### src/rtl/game_input_pkg.sv
// Shared constants, payload type and helpers for the button-to-move path.
package game_input_pkg;

    localparam int unsigned NUM_BTNS          = 4;
    localparam int unsigned DIR_W             = 2;
    localparam int unsigned DEBOUNCE_BITS_DEF = 18;

    localparam logic [DIR_W-1:0] DIR_UP    = 2'd0;
    localparam logic [DIR_W-1:0] DIR_DOWN  = 2'd1;
    localparam logic [DIR_W-1:0] DIR_LEFT  = 2'd2;
    localparam logic [DIR_W-1:0] DIR_RIGHT = 2'd3;

    // One-entry move slot.
    typedef struct packed {
        logic             valid;
        logic [DIR_W-1:0] dir;
    } move_slot_t;

    // Highest-priority press: up > down > left > right.
    function automatic logic [DIR_W-1:0] pick_dir(input logic [NUM_BTNS-1:0] press);
        logic [DIR_W-1:0] dir;
        dir = DIR_RIGHT;
        if (press[2]) dir = DIR_LEFT;
        if (press[1]) dir = DIR_DOWN;
        if (press[0]) dir = DIR_UP;
        return dir;
    endfunction

    // {right,left,down,up} one-hot of a direction code.
    function automatic logic [NUM_BTNS-1:0] dir_onehot(input logic [DIR_W-1:0] dir);
        return NUM_BTNS'(4'b0001 << dir);
    endfunction

endpackage

### src/rtl/button_debouncer.sv
// One button: two-flop synchronizer followed by a persistence-count debouncer.
module button_debouncer #(
    parameter int unsigned DEBOUNCE_BITS = 18
) (
    input  logic clk,
    input  logic reset,
    input  logic raw_i,
    output logic stable_o
);

    logic                     sync1_q;
    logic                     sync2_q;
    logic                     stable_q;
    logic                     stable_d;
    logic [DEBOUNCE_BITS-1:0] cnt_q;
    logic [DEBOUNCE_BITS-1:0] cnt_d;

    // Synchronizer chain for the asynchronous pin.
    always_ff @(posedge clk or posedge reset) begin
        if (reset) begin
            sync1_q <= 1'b0;
            sync2_q <= 1'b0;
        end else begin
            sync1_q <= raw_i;
            sync2_q <= sync1_q;
        end
    end

    // A level change must persist until the counter saturates before it is accepted.
    always_comb begin
        stable_d = stable_q;
        cnt_d    = '0;
        if (sync2_q != stable_q) begin
            if (cnt_q == '1) begin
                stable_d = ~stable_q;
            end else begin
                cnt_d = cnt_q + DEBOUNCE_BITS'(1);
            end
        end
    end

    // Debounce state register.
    always_ff @(posedge clk or posedge reset) begin
        if (reset) begin
            stable_q <= 1'b0;
            cnt_q    <= '0;
        end else begin
            stable_q <= stable_d;
            cnt_q    <= cnt_d;
        end
    end

    assign stable_o = stable_q;

endmodule

### src/rtl/move_input_conditioner.sv
// Debounces the four game buttons and queues one move per clean press
// in a single-entry slot consumed on the frame tick.
module move_input_conditioner
    import game_input_pkg::*;
#(
    parameter int unsigned DEBOUNCE_BITS = DEBOUNCE_BITS_DEF
) (
    input  logic                clk,
    input  logic                reset,
    input  logic [NUM_BTNS-1:0] btn_raw,
    input  logic                frame_tick,
    input  logic                enable,
    output logic                move_valid,
    output logic [DIR_W-1:0]    move_dir,
    output logic [NUM_BTNS-1:0] move_onehot,
    output logic                any_pressed
);

    logic [NUM_BTNS-1:0] stable;
    logic [NUM_BTNS-1:0] stable_dly_q;
    logic [NUM_BTNS-1:0] press;
    move_slot_t          slot_q;
    move_slot_t          slot_d;

    for (genvar i = 0; i < NUM_BTNS; i++) begin : g_btn
        button_debouncer #(
            .DEBOUNCE_BITS (DEBOUNCE_BITS)
        ) u_deb (
            .clk      (clk),
            .reset    (reset),
            .raw_i    (btn_raw[i]),
            .stable_o (stable[i])
        );
    end

    // Delayed debounced levels for rising-edge (press) detection.
    always_ff @(posedge clk or posedge reset) begin
        if (reset) begin
            stable_dly_q <= '0;
        end else begin
            stable_dly_q <= stable;
        end
    end

    // Press events only; releases are ignored.
    always_comb begin
        press = stable & ~stable_dly_q;
    end

    // Slot update: disable flushes, consume frees, a free slot takes the top press.
    always_comb begin
        slot_d = slot_q;
        if (!enable) begin
            slot_d.valid = 1'b0;
        end else begin
            if (slot_q.valid && frame_tick) begin
                slot_d.valid = 1'b0;
            end
            if (!slot_d.valid && (press != '0)) begin
                slot_d.valid = 1'b1;
                slot_d.dir   = pick_dir(press);
            end
        end
    end

    // Slot register.
    always_ff @(posedge clk or posedge reset) begin
        if (reset) begin
            slot_q <= '0;
        end else begin
            slot_q <= slot_d;
        end
    end

    assign move_valid  = slot_q.valid;
    assign move_dir    = slot_q.dir;
    assign move_onehot = slot_q.valid ? dir_onehot(slot_q.dir) : '0;
    assign any_pressed = |stable;

endmodule

### config.mk
export PLATFORM = ihp-sg13g2
export DESIGN_NAME = move_input_conditioner
export DESIGN_NICKNAME = d
export VERILOG_FILES = /design/src/rtl/game_input_pkg.sv /design/src/rtl/button_debouncer.sv /design/src/rtl/move_input_conditioner.sv
export SDC_FILE = /design/constraint.sdc
export NUM_CORES = 1
export LEC_CHECK = 0
export ABC_AREA = 1
export BUFFER_PORTS_ARGS = -buffer_cell sg13g2_buf_2
export CAP_MARGIN = 0
export CORE_ASPECT_RATIO = 0.9
export CORE_MARGIN = 25
export CORE_UTILIZATION = 40
export DETAILED_ROUTE_END_ITERATION = 16
export GPL_TIMING_DRIVEN = 0
export MAX_ROUTING_LAYER = Metal4
export PLACE_DENSITY = 0.57
export SYNTH_ARGS = -nofsm -noshare
export SYNTH_HDL_FRONTEND = slang
export SYNTH_SLANG_ARGS = --single-unit
### constraint.sdc
create_clock -name clk -period 4.35 [get_ports clk]
set_clock_uncertainty 0.15 [all_clocks]
set_input_delay 0.2175 -clock clk [delete_from_list [all_inputs] [get_ports clk]]
set_output_delay 0.2175 -clock clk [all_outputs]
set_load 0.03 [all_outputs]
### ihp-sg13g2_excerpts/config.mk
# From ihp-sg13g2/config.mk (excerpt)
# A value set with ?= is a default, which the design's own settings replace.
export DONT_USE_CELLS += \
sg13g2_lgcp_1 \
sg13g2_sighold \
sg13g2_slgcp_1 \
sg13g2_dfrbp_2
export IO_PLACER_V ?= Metal2
export IO_PLACER_H ?= Metal3
export CORE_MARGIN ?= 17.5
export PLACE_DENSITY ?= 0.65
export MIN_ROUTING_LAYER    ?= Metal2
export MAX_ROUTING_LAYER    ?= Metal5
### ihp-sg13g2_excerpts/tech.lef
# From ihp-sg13g2/lef/sg13g2_tech.lef (excerpt)
LAYER Metal2
  TYPE ROUTING ;
  DIRECTION VERTICAL ;
  PITCH 0.48 ;
  WIDTH 0.20 ;
END Metal2
LAYER Metal3
  TYPE ROUTING ;
  DIRECTION HORIZONTAL ;
  PITCH 0.42 ;
  WIDTH 0.20 ;
END Metal3
LAYER Metal4
  TYPE ROUTING ;
  DIRECTION VERTICAL ;
  PITCH 0.48 ;
  WIDTH 0.20 ;
END Metal4
LAYER Metal5
  TYPE ROUTING ;
  DIRECTION HORIZONTAL ;
  PITCH 0.42 ;
  WIDTH 0.20 ;
END Metal5
# From ihp-sg13g2/lef/sg13g2_stdcell.lef (excerpt)
SITE CoreSite
  CLASS CORE ;
  SIZE 0.48 BY 3.78 ;
END CoreSite
### ihp-sg13g2_excerpts/setRC.tcl
# From ihp-sg13g2/setRC.tcl (excerpt)
# kohm/um and pF/um, for estimates until the routed wires are extracted.
set_layer_rc -layer Metal2 -resistance 2.53519E-03 -capacitance 1.69121E-04
set_layer_rc -layer Metal3 -resistance 1.54329E-03 -capacitance 1.82832E-04
set_layer_rc -layer Metal4 -resistance 6.31424E-04 -capacitance 1.66454E-04
set_layer_rc -layer Metal5 -resistance 6.84051E-04 -capacitance 8.57431E-05
set_wire_rc -signal -resistance 2.07259E-03 -capacitance 1.73072E-04
set_wire_rc -clock -resistance 2.48603E-03 -capacitance 1.44812E-04
### ihp-sg13g2_excerpts/cells.lib
/* An excerpt, not the whole library; the values are those that the flow read. Cells: for some kinds
   of gate, the type with the most instances after synthesis (run 1). Some cells of the worst setup
   path after synthesis (run 1) are included. Delay tables are given for some arcs of that path, cut
   to the rows and columns near its slews and loads. The other tables are samples, cut to their
   first index points. Everything else is left out. */
/* ihp-sg13g2/lib/sg13g2_stdcell_typ_1p20V_25C.lib */
library (sg13g2_stdcell_typ_1p20V_25C) {
  delay_model : table_lookup;
  capacitive_load_unit (1,pf);
  leakage_power_unit : "1pW";
  time_unit : "1ns";
  voltage_unit : "1V";
  nom_temperature : 25;
  nom_voltage : 1.2;
  operating_conditions (sg13g2_stdcell_typ_1p20V_25C) {
    process : 1;
    temperature : 25;
    voltage : 1.2;
  }
  power_lut_template (POWER_7x7ds1) {
    variable_1 : input_transition_time;
    variable_2 : total_output_net_capacitance;
  }
  lu_table_template (TIMING_DELAY_7x7ds1) {
    variable_1 : input_net_transition;
    variable_2 : total_output_net_capacitance;
  }
  power_lut_template (passive_POWER_7x1ds1) {
    variable_1 : input_transition_time;
  }
  cell (sg13g2_dfrbpq_1) {
    area : 48.9888;
    cell_leakage_power : 510.516;
    pin (Q) {
      direction : "output";
      function : "IQ";
      timing () {
        related_pin : "CLK";
        timing_sense : non_unate;
        timing_type : rising_edge;
        cell_rise (TIMING_DELAY_7x7ds1) {
          index_1 ("0.0186, 0.0966, 0.174");
          index_2 ("0.001, 0.0234");
          values ( \
            "0.156312, 0.221556", \
            "0.193883, 0.259702", \
            "0.219552, 0.28525" \
          );
        }
      }
    }
    pin (CLK) {
      direction : "input";
      capacitance : 0.00276968;
      internal_power () {
        rise_power (passive_POWER_7x1ds1) {
          index_1 ("0.0186, 0.0966, 0.174");
          values ( \
            "0.0110468, 0.0106605, 0.0106869" \
          );
        }
      }
    }
    pin (D) {
      direction : "input";
      capacitance : 0.00141962;
    }
    pin (RESET_B) {
      direction : "input";
      capacitance : 0.00508666;
    }
    ff (IQ,IQN) {
      clear : "RESET_B'";
      clocked_on : "CLK";
      next_state : "D";
    }
  }
  cell (sg13g2_inv_1) {
    area : 5.4432;
    cell_leakage_power : 63.0032;
    pin (Y) {
      direction : "output";
      function : "!(A)";
    }
    pin (A) {
      direction : "input";
      capacitance : 0.00286745;
    }
  }
  cell (sg13g2_nand2_1) {
    area : 7.2576;
    pin (Y) {
      direction : "output";
      function : "!(A*B)";
      timing () {
        related_pin : "B";
        timing_sense : negative_unate;
        timing_type : combinational;
        cell_rise (TIMING_DELAY_7x7ds1) {
          index_1 ("0.0186, 0.0966, 0.174");
          index_2 ("0.001, 0.0234");
          values ( \
            "0.0264791, 0.090237", \
            "0.0522366, 0.133473", \
            "0.0659379, 0.1681" \
          );
        }
      }
    }
    pin (A) {
      direction : "input";
      capacitance : 0.00288593;
    }
    pin (B) {
      direction : "input";
      capacitance : 0.00297812;
    }
  }
  cell (sg13g2_nand3_1) {
    area : 9.072;
    pin (Y) {
      direction : "output";
      function : "!(A*B*C)";
      timing () {
        related_pin : "A";
        timing_sense : negative_unate;
        timing_type : combinational;
        cell_fall (TIMING_DELAY_7x7ds1) {
          index_1 ("0.0186, 0.0966, 0.174");
          index_2 ("0.001, 0.0234");
          values ( \
            "0.0439296, 0.180243", \
            "0.0694206, 0.217081", \
            "0.0856332, 0.252329" \
          );
        }
      }
    }
    pin (A) {
      direction : "input";
      capacitance : 0.00287977;
    }
    pin (B) {
      direction : "input";
      capacitance : 0.00300949;
    }
    pin (C) {
      direction : "input";
      capacitance : 0.00297917;
    }
  }
  cell (sg13g2_nand4_1) {
    area : 10.8864;
    cell_leakage_power : 91.5718;
    pin (Y) {
      direction : "output";
      function : "!(A*B*C*D)";
    }
    pin (A) {
      direction : "input";
      capacitance : 0.00287103;
    }
    pin (B) {
      direction : "input";
      capacitance : 0.00301034;
    }
    pin (C) {
      direction : "input";
      capacitance : 0.00302907;
    }
    pin (D) {
      direction : "input";
      capacitance : 0.00299934;
    }
  }
  cell (sg13g2_nor2_1) {
    area : 7.2576;
    cell_leakage_power : 82.9235;
    pin (Y) {
      direction : "output";
      function : "!(A+B)";
      internal_power () {
        related_pin : "B";
        rise_power (POWER_7x7ds1) {
          index_1 ("0.0186, 0.0966");
          index_2 ("0.001, 0.0234, 0.039");
          values ( \
            "0.00214703, 0.00254861, 0.00255102", \
            "0.00206685, 0.00230515, 0.00233929" \
          );
        }
      }
    }
    pin (A) {
      direction : "input";
      capacitance : 0.00304068;
    }
    pin (B) {
      direction : "input";
      capacitance : 0.00291906;
    }
  }
  cell (sg13g2_nor3_2) {
    area : 16.3296;
    pin (Y) {
      direction : "output";
      function : "!(A+B+C)";
      timing () {
        related_pin : "C";
        timing_sense : negative_unate;
        timing_type : combinational;
        cell_rise (TIMING_DELAY_7x7ds1) {
          index_1 ("0.0186, 0.0966, 0.174");
          index_2 ("0.001, 0.0468");
          values ( \
            "0.0462979, 0.253526", \
            "0.0695274, 0.282839", \
            "0.0837911, 0.313448" \
          );
        }
      }
    }
    pin (A) {
      direction : "input";
      capacitance : 0.00575969;
    }
    pin (B) {
      direction : "input";
      capacitance : 0.0057518;
    }
    pin (C) {
      direction : "input";
      capacitance : 0.00557185;
    }
  }
}
# Yosys cells after proc, flatten, opt, wreduce, memory -nomap -nowiden
# Cells that the tools add are included.
dict set report op_classes {
  add_sub_neg 4
  n_eq_ne 8
  shifts 1
  mux 16
  bitwise 6
  n_reduce_logical 10
}
# cell count
set op_table {}
lappend op_table {{18-bit 2-to-1 mux} 8}
lappend op_table {{18-bit by 1-bit adder with 18-bit output (second input constant)} 4}
lappend op_table {{18-bit equality test (second input constant)} 4}
lappend op_table {{2-bit AND reduction} 5}
lappend op_table {{4-bit AND} 1}
lappend op_table {{1-bit 2-to-1 mux} 4}
lappend op_table {{2-bit 2-to-1 mux} 2}
lappend op_table {{4-bit 2-to-1 mux} 1}
lappend op_table {{1-bit != test} 4}
lappend op_table {{1-bit inverter} 4}
lappend op_table {{4-bit inverter} 1}
lappend op_table {{4-bit nonzero test} 1}
lappend op_table {{4-bit OR reduction} 1}
lappend op_table {{1-bit by 2-bit << shifter with 4-bit output (first input constant)} 1}
lappend op_table {{3-bit 2-to-1 mux} 1}
lappend op_table {{1-bit logical AND} 2}
lappend op_table {{1-bit logical NOT} 1}
dict set report word_totals {
  register_bits 91
  word_cells 64
}

# Depth between registers and ports, before layout
# Gate-level depths: netlist (run 1).
dict set report depth {
  depth_word 7
  mapped_depth 10
  depth_no_buf 10
}

# Modules after synthesis
# Synthesis (run 1) repeated with hierarchy kept, for this count alone.
dict set report hier_totals {
  cells_unflattened 446
  hier_area_um2 7471.7
}
# module instances cells_each area_per_inst_um2
set by_module_without_submodules {}
lappend by_module_without_submodules {button_debouncer 4 101 1707.4}
lappend by_module_without_submodules {move_input_conditioner 1 42 642.3}

# Worst setup path before layout (run 1)
# No wires, ideal clock.
dict set report synth_timing {
  path_type {register -> register}
  from {register g_btn[1].u_deb.cnt_q[0]}
  to {register g_btn[1].u_deb.stable_q}
  setup_time_ns 0.120
  arrival_time_ns 1.242
  required_time_ns 4.080
  slack_ns 2.838
  path_stages_with_launch 11
  n_path_buf 0
  path_cell_list {dfrbpq_1 nand2_2 nor3_2 nand3_1 nor3_2 nand3_1 nor3_2 nand3_1 nor3_2 nand4_1 nand2_1}
}
dict set report synth_via {
  elab_chain_len 2
}
# item line_no
set synth_lines {}
lappend synth_lines {{start, declared} button_debouncer.sv:15} ;# logic [DEBOUNCE_BITS-1:0] cnt_q;
lappend synth_lines {{start signal, assigned} button_debouncer.sv:49} ;# cnt_q <= cnt_d;
lappend synth_lines {{18-bit equality test} button_debouncer.sv:34} ;# if (cnt_q == '1) begin
lappend synth_lines {{2-bit AND reduction (no source line)} n/a}
lappend synth_lines {{end signal, assigned} button_debouncer.sv:48} ;# stable_q <= stable_d;
lappend synth_lines {{end, declared} button_debouncer.sv:13} ;# logic stable_q;
# Every way passes these cells.
# A chain may end at the register's enable or synchronous reset.

# Worst setup path in the final report (run 1)
dict set report layout_timing {
  from {register g_btn[2].u_deb.cnt_q[0]}
  to {register g_btn[2].u_deb.stable_q}
}
dict set report layout_via {
  elab_chain_len 2
}
# item line_no
set layout_lines {}
lappend layout_lines {{start, declared} button_debouncer.sv:15}
lappend layout_lines {{start signal, assigned} button_debouncer.sv:49}
lappend layout_lines {{18-bit equality test} button_debouncer.sv:34}
lappend layout_lines {{2-bit AND reduction (no source line)} n/a}
lappend layout_lines {{end signal, assigned} button_debouncer.sv:48}
lappend layout_lines {{end, declared} button_debouncer.sv:13}
# Every way passes these cells.

# Cells and area after synthesis (run 1), for the excerpt's cell types
# lib_cell count total_area_um2
set synth_cell_usage {}
lappend synth_cell_usage {dfrbpq_1 91 4458.0}
lappend synth_cell_usage {nor2_1 86 624.2}
lappend synth_cell_usage {inv_1 79 430.0}
lappend synth_cell_usage {nor3_2 24 391.9}
lappend synth_cell_usage {nand4_1 16 174.2}
lappend synth_cell_usage {nand3_1 16 145.2}
lappend synth_cell_usage {nand2_1 15 108.9}
lappend synth_cell_usage {{types not in the excerpt (13)} 102 988.8}
lappend synth_cell_usage {{all cells} 429 7321.0}

# Cell delays on the worst setup path before layout (run 1)
# No wires, ideal clock.
dict set report synth_launch {
  path_type {register -> register}
  launch_clock_arrival_ns 0.0000
}
# lib_cell arc edges in_slew_ns output_load_pF cell_delay_ns
set synth_path_arcs {}
lappend synth_path_arcs {dfrbpq_1 CLK->Q rise->rise 0.0000 0.0151 0.1882}
lappend synth_path_arcs {nand2_2 B->Y rise->fall 0.0712 0.0082 0.0667}
lappend synth_path_arcs {nor3_2 C->Y fall->rise 0.0436 0.0089 0.0897}
lappend synth_path_arcs {nand3_1 A->Y rise->fall 0.0947 0.0111 0.1350}
lappend synth_path_arcs {nor3_2 C->Y fall->rise 0.1224 0.0089 0.1121}
lappend synth_path_arcs {nand3_1 A->Y rise->fall 0.1062 0.0082 0.1200}
lappend synth_path_arcs {nor3_2 C->Y fall->rise 0.1034 0.0089 0.1079}
lappend synth_path_arcs {nand3_1 A->Y rise->fall 0.1035 0.0136 0.1546}
lappend synth_path_arcs {nor3_2 C->Y fall->rise 0.1422 0.0089 0.1164}
lappend synth_path_arcs {nand4_1 A->Y rise->fall 0.1089 0.0029 0.1019}
lappend synth_path_arcs {nand2_1 B->Y fall->rise 0.0832 0.0014 0.0492}
dict set report synth_capture {
  arrival_time_ns 1.2418
  required_time_ns 4.0801
  slack_ns 2.8383
}

==> impl_results.md, run 1 <==
* Initial antenna violation count at 0
* Syn Area/Cell at 17.1 um2
* Syn Nets at about 440
* Req. time, crit path at 4.37 ns
* Clock transition at the registers of the reported paths at 0.03 ns
* Status: complete, but fails checks
* Placeable Area at 17700 um2
* Synth top area share at 60.9%
* Critical path type: reg -> reg
* Clock Path Buffers at 2
* Commonest cells in the synthesized netlist: dfrbpq_1, nor2_1, inv_1, nor3_1, nor3_2
* Worst-Margin Slew at between 0.2 and 0.25 ns
* Max Fclk at 563 MHz
* Die area at roughly 34000 um2
* Mapped cell area at 7320 um2
* RR Startpoint: g_btn[2].u_deb.cnt_q[0]$_DFF_PP0_
* Worst hold path class: reg -> reg
* RSZ-0062 raised after global routing: no
* Ant. Diodes at 0
* Synth Register Bits at between 90 and 100
* Warnings from Yosys at 1
* Die Wd at 193 um
* Final number of setup-violating endpoints at 0
* Quantity of gates resized following cts at 0
* Row cnt at 33
* Area Growth Syn to Fin at 15.9%
* Placed cell count at 465
* First-pass GRT wire length at around 17000 um
* Total negative slack at 0 ns
* Cts bufs inserted at 17
* Clock sink total at 91
* Setup crit end kind: register
* Slew Limit Headroom at 90.5%
* Final critical-path share of the clock period at 40.8%
* Min cycle time layout at 1.77 ns
* Violated checks: max-fanout violations
* Non-Filler Instances at between 400 and 500
* Post-synth top flop: dfrbpq_1
* DRT iter0 DRCs at 107
* Setup crit start: g_btn[2].u_deb.cnt_q[0]$_DFF_PP0_
* Post-synthesis sequential area ratio at 60.9%
* Final nets at 498
* Synthesized instance count at 429
* Drc violations at 0
* Wire per inst at between 20 and 25 um
* Vias after detailed routing at 2910
* Final hold vios at 0
* Share of post-route cells with drive strength above 1 at between 10% and 20%
* Insertion delay to the later sink of the worst-skew pair at 0.29 ns
* GR Overflow Total at 0
* CP Launch Type: register
* Crit path DAT at 1.79 ns
* Max H-tree Level at 4
* Initial Util at 41.3%
* Max-fanout violation count at 1
* # Taps at 0
* DRT Pass-1 Iters at 4
* Hold path startpoint: g_btn[2].u_deb.sync1_q$_DFF_PP0_
* Leakage power at 621 nW
* GP Congestion at 0.611
* Remaining antenna violation count after routing at 0
* Fin. max-slew vios at 0
* Largest net degree at the start of global routing at 17
* I/O pins at 16
* Worst-path fanout max at 4
* Cell taking the most area after synthesis: dfrbpq_1
* Most common cell in the netlist: dfrbpq_1
* Dpl hpwl at 7340 um
* Max cap viols at 0
* Clock root cell: buf_8
* Power per cell area at 234 nW/um2
* Top post-synthesis cells by area: dfrbpq_1, nor3_1, nor2_1
* VDD IR-drop max at 3.40 mV
* Via/cell ratio at 5.90
* Vias in the first global route at approximately 3.1k
* IO buf count at 15
* WL final at 10000 um
* Total GRT Usage at under 10%
* Die Span Y at 178 um
* Cell variety after synth at 20
* CTS tree: built
* Fin util at 47.9%
-- where the power goes --
| group | total [mW] | internal [mW] | switching, mW |
|---|---|---|---|
| logic | 0.0346 | 0.0114 | 0.0231 |
| registers | 1.14 | 1.14 | 0.00502 |
| clock network | 0.806 | 0.553 | 0.253 |
-- kinds of logic after synthesis --
kind of cell	after synthesis	synth area share (%)
buf+inv	85	6.47
compound gates	8	1.04
flops	91	60.9
xor+xnor	6	1.19
simple gates	239	30.4
-- through the flow --
step           setup WS [ns]  cell area, um2  hold WS, ns  power [mW]
2_1_floorplan           2.20            7320       0.0336        1.18
3_3_place_gp            1.50            7460       0.0349        1.19
3_5_place_dp            2.60            7610       0.0342        1.19
4_1_cts                 2.57            8480       0.0418        2.00
5_1_grt                 2.38            8480       0.0463        2.04
6_report                2.58            8480       0.0423        1.98
-- registers in the layout, indices dropped and copies added (netlist names) --
| signal | cells |
|---|---|
| g_btn.u_deb.cnt_q | 72 |
| g_btn.u_deb.stable_o | 4 |
| g_btn.u_deb.sync1_q | 4 |
| g_btn.u_deb.sync2_q | 4 |
| stable_dly_q | 4 |
| move_dir | 2 |
| move_valid | 1 |
-- worst max-delay path, stage by stage, from the launching register on --
cell and delay [ns]:
dfrbpq_1 0.21, nand2_2 0.07, nor3_2 0.11, nand3_1 0.17, nor3_2 0.14, nand3_1 0.15
nor3_2 0.14, nand3_1 0.19, nor3_2 0.15, nand4_1 0.12, nand2_1 0.06
-- layer usage --
layer | wire, um | global-route usage, % | up-vias | part of all wire [%]
Metal1 | - | - | 1583 | -
Metal2 | 5130 | 9.78 | 1307 | 51
Metal3 | 4850 | 7.67 | 20 | 48
Metal4 | 63 | 0 | 0 | 0.63
Metal5 | 0 | - | - | 0
-- area by class of cell --
class	count	area (um2)
inverters	81	445
clock buffers	17	749
clock inverters	5	27.2
repair buffers	42	386
fillers	1016	9240
flip-flops and latches	91	4460
plain buffers	4	29.0
multi-input cells	253	2390
-- final timing paths --
kind                                                             to  slack (ns)  cells after the start
worst max-delay path            g_btn[2].u_deb.stable_o$_DFFE_PP0P_        2.58                     10
worst min-delay path               g_btn[2].u_deb.sync2_q$_DFF_PP0_        0.04                      0
worst max register to register  g_btn[2].u_deb.stable_o$_DFFE_PP0P_        2.58                     10
worst min register to register     g_btn[2].u_deb.sync2_q$_DFF_PP0_        0.04                      0
max in group asynchronous                 stable_dly_q[3]$_DFF_PP0_        3.28                      5
min in group asynchronous                   move_dir[1]$_DFFE_PP0P_        0.21                      3
-- repair_timing --
action / in CTS / in global routing
setup buffers: 0 / 0
endpoints found under the hold margin: 5 / 0
setup endpoints to repair: 0 / 0
hold buffers: 6 / 0
-- layout by cell type, fill, tap and decap left out, drive strengths merged --
master and count:
nand3 16, dlygate4sd3 6, nand2b 2, buf 57, xnor2 2, a22oi 2, nor2 86, inv 86
nand4 16, a21oi 2, or4 1, o21ai 4, dfrbpq 91, nor2b 3, xor2 4, nor4 2
nor3 94, nand2 19
Note: power is estimated with default switching activity, not from simulation.
==> run 2, diff against run 1 <==
--- a/config.mk
+++ b/config.mk
@@ -5,7 +5,7 @@
 export SDC_FILE = /design/constraint.sdc
 export NUM_CORES = 1
 export LEC_CHECK = 0
-export ABC_AREA = 1
+export ABC_AREA = 0
 export BUFFER_PORTS_ARGS = -buffer_cell sg13g2_buf_2
 export CAP_MARGIN = 0
 export CORE_ASPECT_RATIO = 0.9
@@ -14,7 +14,7 @@
 export DETAILED_ROUTE_END_ITERATION = 16
 export GPL_TIMING_DRIVEN = 0
 export MAX_ROUTING_LAYER = Metal4
-export PLACE_DENSITY = 0.57
+export PLACE_DENSITY = 0.59
 export SYNTH_ARGS = -nofsm -noshare
 export SYNTH_HDL_FRONTEND = slang
 export SYNTH_SLANG_ARGS = --single-unit
==> constraint.sdc (replaced) <==
create_clock -name clk -period 1.5 [get_ports clk]
set_clock_uncertainty 0.15 [all_clocks]
set_input_delay 0.075 -clock clk [delete_from_list [all_inputs] [get_ports clk]]
set_output_delay 0.075 -clock clk [all_outputs]
set_load 0.03 [all_outputs]
==> run 2 against run 1 <==
Compared with the run above:
- the flow still finishes with violations (max-fanout violations)
- total power rose to 2.9 times the previous value
- critical endpoint is now g_btn[1].u_deb.stable_o$_DFFE_PP0P_
- sequential share of layout area shrank 1.9 points
- synthesized cell count is 7.7% lower
- sequential power increased to 2.9 times the previous value
- cell count shrank 5.1%
- non-clock buffer count up 17
==> impl_results.md, run 2 <==
* Status: complete, but fails checks
* Violated checks: max-fanout violations
* Placeable Area at 18600 um2 (+4.8%)
* VDD IR-drop max at 16.5 mV (+390%)
* Worst-path fanout max at 8 (+4)
* Req. time, crit path at 1.53 ns (-2.84 ns)
* Synthesized instance count at 396 (-7.7%)
* Wire per inst at 22.6 um (+11%)
* Fin. max-slew vios at 0 (unchanged)
* DRT iter0 DRCs at 122 (+14%)
* RSZ-0062 raised after global routing: yes
* Worst path slowest cell: nor4_2
* Drc violations at 0 (unchanged)
* Area Growth Syn to Fin at 16.3%
* Post-CTS Setup Bufs at 0 (unchanged)
* Clock root cell: buf_8
* Die Wd at 195 um (+1.3%)
* Most common cell in the netlist: dfrbpq_1
* Worst setup margin at 0.0781 ns (-2.50 ns)
* Synth top area share at 58.9% (-2.0 points)
* Max reg flops at 72 (unchanged)
* Crit path DAT at 1.45 ns (-0.34 ns)
* WL Metal4 at 31 um (-51%)
* Top post-synthesis cells by area: dfrbpq_1, xnor2_1, nor2_1
* Setup crit end kind: register
* Critical path type: reg -> reg
* DRT Pass-1 Iters at 4 (unchanged)
* Crit path max-delay family: simple AND/OR/NAND/NOR gates
* Post-synth top flop: dfrbpq_1
* Final number of setup-violating endpoints at 0 (unchanged)
* Dpl hpwl at 7580 um (+3.3%)
* Clock transition at the registers of the reported paths at 0.03 ns (about the same)
* CP Launch Type: register
* Most frequent cells in the layout: dfrbpq_1, nor2_1, xnor2_1, buf_1, nand4_1
* Clock Path Buffers at 2 (unchanged)
* Wire length on Metal2 at 5910 um (+15%)
* Seq. cell area at 4460 um2 (unchanged)
* Row cnt at 34 (+3.0%)
* Die Span Y at 181 um (+1.2%)
* Final hold vios at 0 (unchanged)
* WL final at 10600 um (+5.4%)
* First-pass GRT wire length at 18200 um (+4.9%)
* Via/cell ratio at 6.17 (+4.6%)
* Insertion delay to the later sink of the worst-skew pair at 0.30 ns (about the same)
* Syn Area/Cell at 19.1 um2 (+12%)
* Share of post-route cells with drive strength above 1 at 8.97% (-4.0 points)
* Die area at 35200 um2 (+2.5%)
* Vias in the first global route at 3121 (+0.35%)
* Worst slack, placed at 0.0745 ns (-2.52 ns)
* Cts bufs inserted at 17 (unchanged)
* Syn Nets at 404 (-7.6%)
* Synth Register Bits at 91 (unchanged)
* Reg2reg setup slack at 0.08 ns (-2.50 ns)
* Final critical-path share of the clock period at 94.8% (+54 points)
* I/O pins at 16 (unchanged)
* Power per cell area at 655 nW/um2 (+180%)
* WL Metal3 at 4650 um (-4.2%)
* Fin util at 47.4% (-0.45 points)
* Mapped cell area at 7570 um2 (+3.4%)
* Largest net degree at the start of global routing at 17 (unchanged)
* Min cycle time layout at 1.42 ns (-0.353 ns)
* GP Congestion at 0.572 (-6.3%)
* Remaining antenna violation count after routing at 0 (unchanged)
* Worst hold path class: reg -> reg
* Commonest non-fill, non-tap cell in the layout: dfrbpq_1
* Clock sink total at 91 (unchanged)
* Max cap viols at 0 (unchanged)
* Total GRT Usage at 5.96% (-0.015 points)
* Max Fclk at 703 MHz (+25%)
* Quantity of gates resized following cts at 0 (unchanged)
* Leakage power at 661 nW (+6.4%)
* IO buf count at 15 (unchanged)
* Worst Path Buf+Inv at 2 (+2)
* Initial Util at 40.8% (-0.52 points)
* GR Overflow Total at 0 (unchanged)
* Warnings from Yosys at 1 (unchanged)
* Commonest cells in the synthesized netlist: dfrbpq_1, nor2_1, xnor2_1, nand4_1, inv_1
* Slew Limit Headroom at 86.9% (-3.6 points)
* # Taps at 0 (unchanged)
* Cell taking the most area after synthesis: dfrbpq_1
* Worst-Margin Slew at 0.329 ns (+0.0896 ns)
* Multi-input logic area at 2900 um2 (+21%)
* Max-fanout violation count at 1 (unchanged)
* CP peak stage delay at 0.26 ns (+0.05 ns)
* WHS at 0.0447 ns (+0.00240 ns)
* Critical Path, Cell by Cell: nand4_1 -> buf_2 -> buf_1 -> nor4_2 -> nand3_1 -> mux2_1
* CTS tree: built
* Final nets at 473 (-5.0%)
* Ant. Diodes at 0 (unchanged)
* Max H-tree Level at 4 (unchanged)
* Initial antenna violation count at 0 (unchanged)
* Reg with most FFs: g_btn.u_deb.cnt_q
* Vias after detailed routing at 2889 (-0.72%)
* Cell variety after synth at 25 (+25%)
* Fill cell count at 1048 (+3.1%)
* Post-synthesis sequential area ratio at 58.9% (-2.0 points)
run 2: cell count changes after synthesis, moves of 4 or more:
cell | previous run | this run
nor3_1 | 70 | 8
inv_1 | 79 | 20
xnor2_1 | 2 | 46
nor3_2 | 24 | 0
nor4_1 | 0 | 19
xor2_1 | 4 | 19
nor2_1 | 86 | 74
nand4_1 | 16 | 25
mux2_1 | 0 | 8
buf_2 | 0 | 6
nor2b_1 | 3 | 9
and4_1 | 0 | 5
a21oi_1 | 2 | 6
nand2_2 | 4 | 0
run 2: worst paths after layout:
path                                                    from                             endpoint  cells past startpoint
setup / recovery           g_btn[1].u_deb.cnt_q[5]$_DFF_PP0_  g_btn[1].u_deb.stable_o$_DFFE_PP0P_                      6
min in group asynchronous                              reset            stable_dly_q[2]$_DFF_PP0_                      4
setup reg to reg           g_btn[1].u_deb.cnt_q[5]$_DFF_PP0_  g_btn[1].u_deb.stable_o$_DFFE_PP0P_                      6
hold / removal              g_btn[1].u_deb.sync1_q$_DFF_PP0_     g_btn[1].u_deb.sync2_q$_DFF_PP0_                      0
hold reg to reg             g_btn[1].u_deb.sync1_q$_DFF_PP0_     g_btn[1].u_deb.sync2_q$_DFF_PP0_                      0
max in group asynchronous                              reset   g_btn[0].u_deb.cnt_q[10]$_DFF_PP0_                      6
run 2: where the power goes:
group | switching [mW] | internal [mW]
clock | 0.718 | 1.60
combinational | 0.0665 | 0.0408
sequential | 0.0236 | 3.31
total | 0.808 | 4.96
run 2: stage by stage:
step	area (um2)	power (mW)	TNS, ns	instances
finish	8810	5.77	0	468
global route	8810	5.92	-0.0103	468
CTS	8810	5.82	0	468
detailed placement	7910	3.46	0	439
global placement	7710	3.45	-11.55	411
floorplan	7580	3.42	0	396
run 2: area by class of cell:
type | instances | area share [%]
sequential | 91 | 50.6
multi-input combinational | 272 | 32.9
clock buffer | 17 | 8.51
timing repair buffer | 50 | 5.15
inverter | 20 | 1.26
buffer | 13 | 1.20
clock inverter | 5 | 0.309
run 2: worst reg2reg max path: cells and delay by family (launching register included):
family,cells,stage delay [ns]
multiplexers,1,0.15
AND/OR/NAND/NOR,3,0.54
buffers and inverters,2,0.26
flip-flops,1,0.22
run 2: timing repair:
| action | in CTS | in global routing |
|---|---|---|
| endpoints found under the setup margin | 0 | 3 |
| hold endpoints to repair | 7 | 0 |
| hold buffers | 7 | 0 |
run 2: per-layer routing:
| layer | track usage, % | up-vias | share of wire [%] |
|---|---|---|---|
| Metal3 | 6.80 | 6 | 44 |
| Metal5 | - | - | 0 |
| Metal2 | 10.9 | 1322 | 56 |
| Metal1 | - | 1561 | - |
| Metal4 | 0 | 0 | 0.29 |
run 2: kinds of logic (layout without fill, tap and decap cells):
logic type,Yosys count,in the layout,synth area share (%)
AO/OA/AOI/OAI,12,12,1.60
multiplexers,8,8,1.92
flip-flops,91,91,58.9
AND/OR/NAND/NOR,187,187,22.3
XOR/XNOR,65,65,12.5
buffers and inverters,33,105,2.83
==> run 3, diff against run 2 <==
--- a/config.mk
+++ b/config.mk
@@ -13,7 +13,6 @@
 export CORE_UTILIZATION = 40
 export DETAILED_ROUTE_END_ITERATION = 16
 export GPL_TIMING_DRIVEN = 0
-export MAX_ROUTING_LAYER = Metal4
 export PLACE_DENSITY = 0.59
 export SYNTH_ARGS = -nofsm -noshare
 export SYNTH_HDL_FRONTEND = slang
==> constraint.sdc (replaced) <==
create_clock -name clk -period 1.5 [get_ports clk]
set_clock_uncertainty 0.15 [all_clocks]
set_input_delay 0.375 -clock clk [delete_from_list [all_inputs] [get_ports clk]]
set_output_delay 0.375 -clock clk [all_outputs]
set_load 0.1 [all_outputs]
==> run 3 against run 2 <==
Compared with the run above:
- the flow still finishes with violations (max-fanout violations)
- routed wire length about the same
- critical endpoint is now any_pressed
- highest routed layer unchanged
- cell area increased by 0.54%
- maximum frequency about the same
- combinational power is 5% lower
- clock power increased by 5%
- clock-buffer cell count up 9
- total power increased by 1.8%
- die area did not move
==> impl_results.md, run 3 (same netlist as run 2, synthesis figures left out) <==
* Setup crit start: g_btn[3].u_deb.stable_o$_DFFE_PP0P_
* Placeable Area at 18600 um2 (unchanged)
* Total negative slack at 0 ns (unchanged)
* Drc violations at 0 (unchanged)
* Fin util at 47.7% (+0.25 points)
* Crit path DAT at 0.90 ns (-0.55 ns)
* First-pass GRT wire length at 18100 um (-0.35%)
* Setup crit end kind: output port
* I/O pins at 16 (unchanged)
* Clock root cell: buf_8
* Slew Limit Headroom at 88.0% (+1.1 points)
* Power per cell area at 663 nW/um2 (+1.3%)
* Req. time, crit path at 0.97 ns (-0.56 ns)
* Reg with most FFs: g_btn.u_deb.cnt_q
* WHS at 0.0213 ns (-0.0234 ns)
* Insertion delay to the later sink of the worst-skew pair at 0.30 ns (about the same)
* Initial Util at 40.8% (unchanged)
* Max H-tree Level at 4 (unchanged)
* Violated checks: max-fanout violations
* GR Overflow Total at 0 (unchanged)
* Final hold vios at 0 (unchanged)
* Row cnt at 34 (unchanged)
* Via/cell ratio at 6.02 (-2.5%)
* Final number of setup-violating endpoints at 0 (unchanged)
* Placed cell count at 440 (+0.23%)
* Die Wd at 195 um (unchanged)
* Total GRT Usage at 4.32% (-1.6 points)
* Cts bufs inserted at 17 (unchanged)
* Area Growth Syn to Fin at 16.9%
* Status: complete, but fails checks
* Worst-Margin Slew at 0.300 ns (-0.0285 ns)
* Worst slack, placed at 0.0668 ns (-0.00772 ns)
* Commonest non-fill, non-tap cell in the layout: dfrbpq_1
* Reg2reg setup slack at 0.12 ns (+0.04 ns)
* Max Fclk at 704 MHz (about the same)
* Ant. Diodes at 0 (unchanged)
* Worst-path fanout max at 5 (-3)
* CTS tree: built
* Non-Filler Instances at 476 (+1.7%)
* Die Span Y at 181 um (unchanged)
* RR Startpoint: g_btn[3].u_deb.cnt_q[5]$_DFF_PP0_
* Max cap viols at 0 (unchanged)
* IO buf count at 15 (unchanged)
* Fill cell count at 1074 (+2.5%)
* Critical Path Sink: any_pressed
* Final critical-path share of the clock period at 94.7% (about the same)
* Max-fanout violation count at 1 (unchanged)
* CP Launch Type: register
* Most frequent cells in the layout: dfrbpq_1, nor2_1, xnor2_1, buf_1, nand4_1
* Die area at 35200 um2 (unchanged)
* Clock sink total at 91 (unchanged)
* Clock Path Buffers at 2 (unchanged)
* DRT iter0 DRCs at 113 (-7.4%)
* Final nets at 472 (-0.21%)
* Leakage power at 653 nW (-1.2%)
* Worst setup margin at 0.0794 ns (+0.00122 ns)
* Worst hold path class: in -> reg
* Initial antenna violation count at 0 (unchanged)
* RSZ-0062 raised after global routing: no
* Min cycle time layout at 1.42 ns (-0.00122 ns)
* Share of post-route cells with drive strength above 1 at 10.1% (+1.1 points)
* Largest net degree at the start of global routing at 17 (unchanged)
* Remaining antenna violation count after routing at 0 (unchanged)
* Hold depth at 1 (+1)
* Worst r2r dst: g_btn[3].u_deb.cnt_q[17]$_DFF_PP0_
* Max reg flops at 72 (unchanged)
* Vias after detailed routing at 2864 (-0.87%)
* Fin. max-slew vios at 0 (unchanged)
* Critical path type: reg -> out
* Vias in the first global route at 2962 (-5.1%)
* Dpl hpwl at 7500 um (-1.0%)
* DRT Pass-1 Iters at 4 (unchanged)
* WL final at 10600 um (about the same)
* Wire per inst at 22.3 um (-1.7%)
* GP Congestion at 0.470 (-18%)
* VDD IR-drop max at 7.03 mV (-57%)
* Clock transition at the registers of the reported paths at 0.03 ns (about the same)
* R2R depth at 7 (+1)
* # Taps at 0 (unchanged)
==> run 3: cell count changes in the layout (fill, tap and decap cells not counted), moves of 2 or more <==
cell           delta
buf_1            +11
dlygate4sd3_1     -5
buf_4             +3
dfrbpq_1          -2
dfrbpq_2          +2
nor2_1            -2
nor2_2            +2
==> run 3: worst max-delay path, cell delays in order, from the launching register on <==
cell and delay [ns]:
dfrbpq_1 0.21, or4_1 0.24, buf_4 0.15
==> run 3: through the flow <==
stage / total power [mW] / area (um2)
after CTS: 5.92 / 8790
after global placement: 3.45 / 7730
final: 5.87 / 8850
after floorplan: 3.42 / 7590
after detailed placement: 3.47 / 7940
after global routing: 6.03 / 8850
==> run 3: area by class of cell <==
class                   count  area [um2]  share of cell area [%]
flip-flops and latches     91        4460                    50.4
repair buffers             49         421                    4.76
inverters                  20         114                    1.29
clock buffers              26         815                    9.20
multi-input cells         272        2910                    32.9
plain buffers              13         105                    1.19
clock inverters             5        27.2                   0.307
==> run 3: power breakdown <==
group	switching, mW	internal, mW
clock	0.761	1.67
sequential	0.0227	3.31
combinational	0.0661	0.0358
total	0.850	5.02
==> run 3: repair_timing <==
item,in CTS,in global routing
endpoints found under the hold margin,1,1
endpoints found under the setup margin,0,6
hold buffers,1,1
gates resized for setup,0,4
setup buffers,0,3
==> run 3: worst min-delay path by stage <==
stage / startpoint / endpoint / slack [ns]
finish: btn_raw[3] / g_btn[3].u_deb.sync1_q$_DFF_PP0_ / 0.02
CTS: btn_raw[3] / g_btn[3].u_deb.sync1_q$_DFF_PP0_ / 0.001
global route: btn_raw[3] / g_btn[3].u_deb.sync1_q$_DFF_PP0_ / 0.0007
detailed placement: g_btn[0].u_deb.sync1_q$_DFF_PP0_ / g_btn[0].u_deb.sync2_q$_DFF_PP0_ / 0.03
global placement: g_btn[0].u_deb.sync1_q$_DFF_PP0_ / g_btn[0].u_deb.sync2_q$_DFF_PP0_ / 0.03
floorplan: g_btn[0].u_deb.sync1_q$_DFF_PP0_ / g_btn[0].u_deb.sync2_q$_DFF_PP0_ / 0.03
==> run 3: routing by layer <==
| layer | global-route usage [%] | wire [um] | up-vias |
|---|---|---|---|
| Metal1 | - | - | 1561 |
| Metal3 | 7.04 | 4770 | 20 |
| Metal2 | 10.6 | 5740 | 1283 |
| Metal5 | 0 | 0 | - |
| Metal4 | 0 | 79 | 0 |
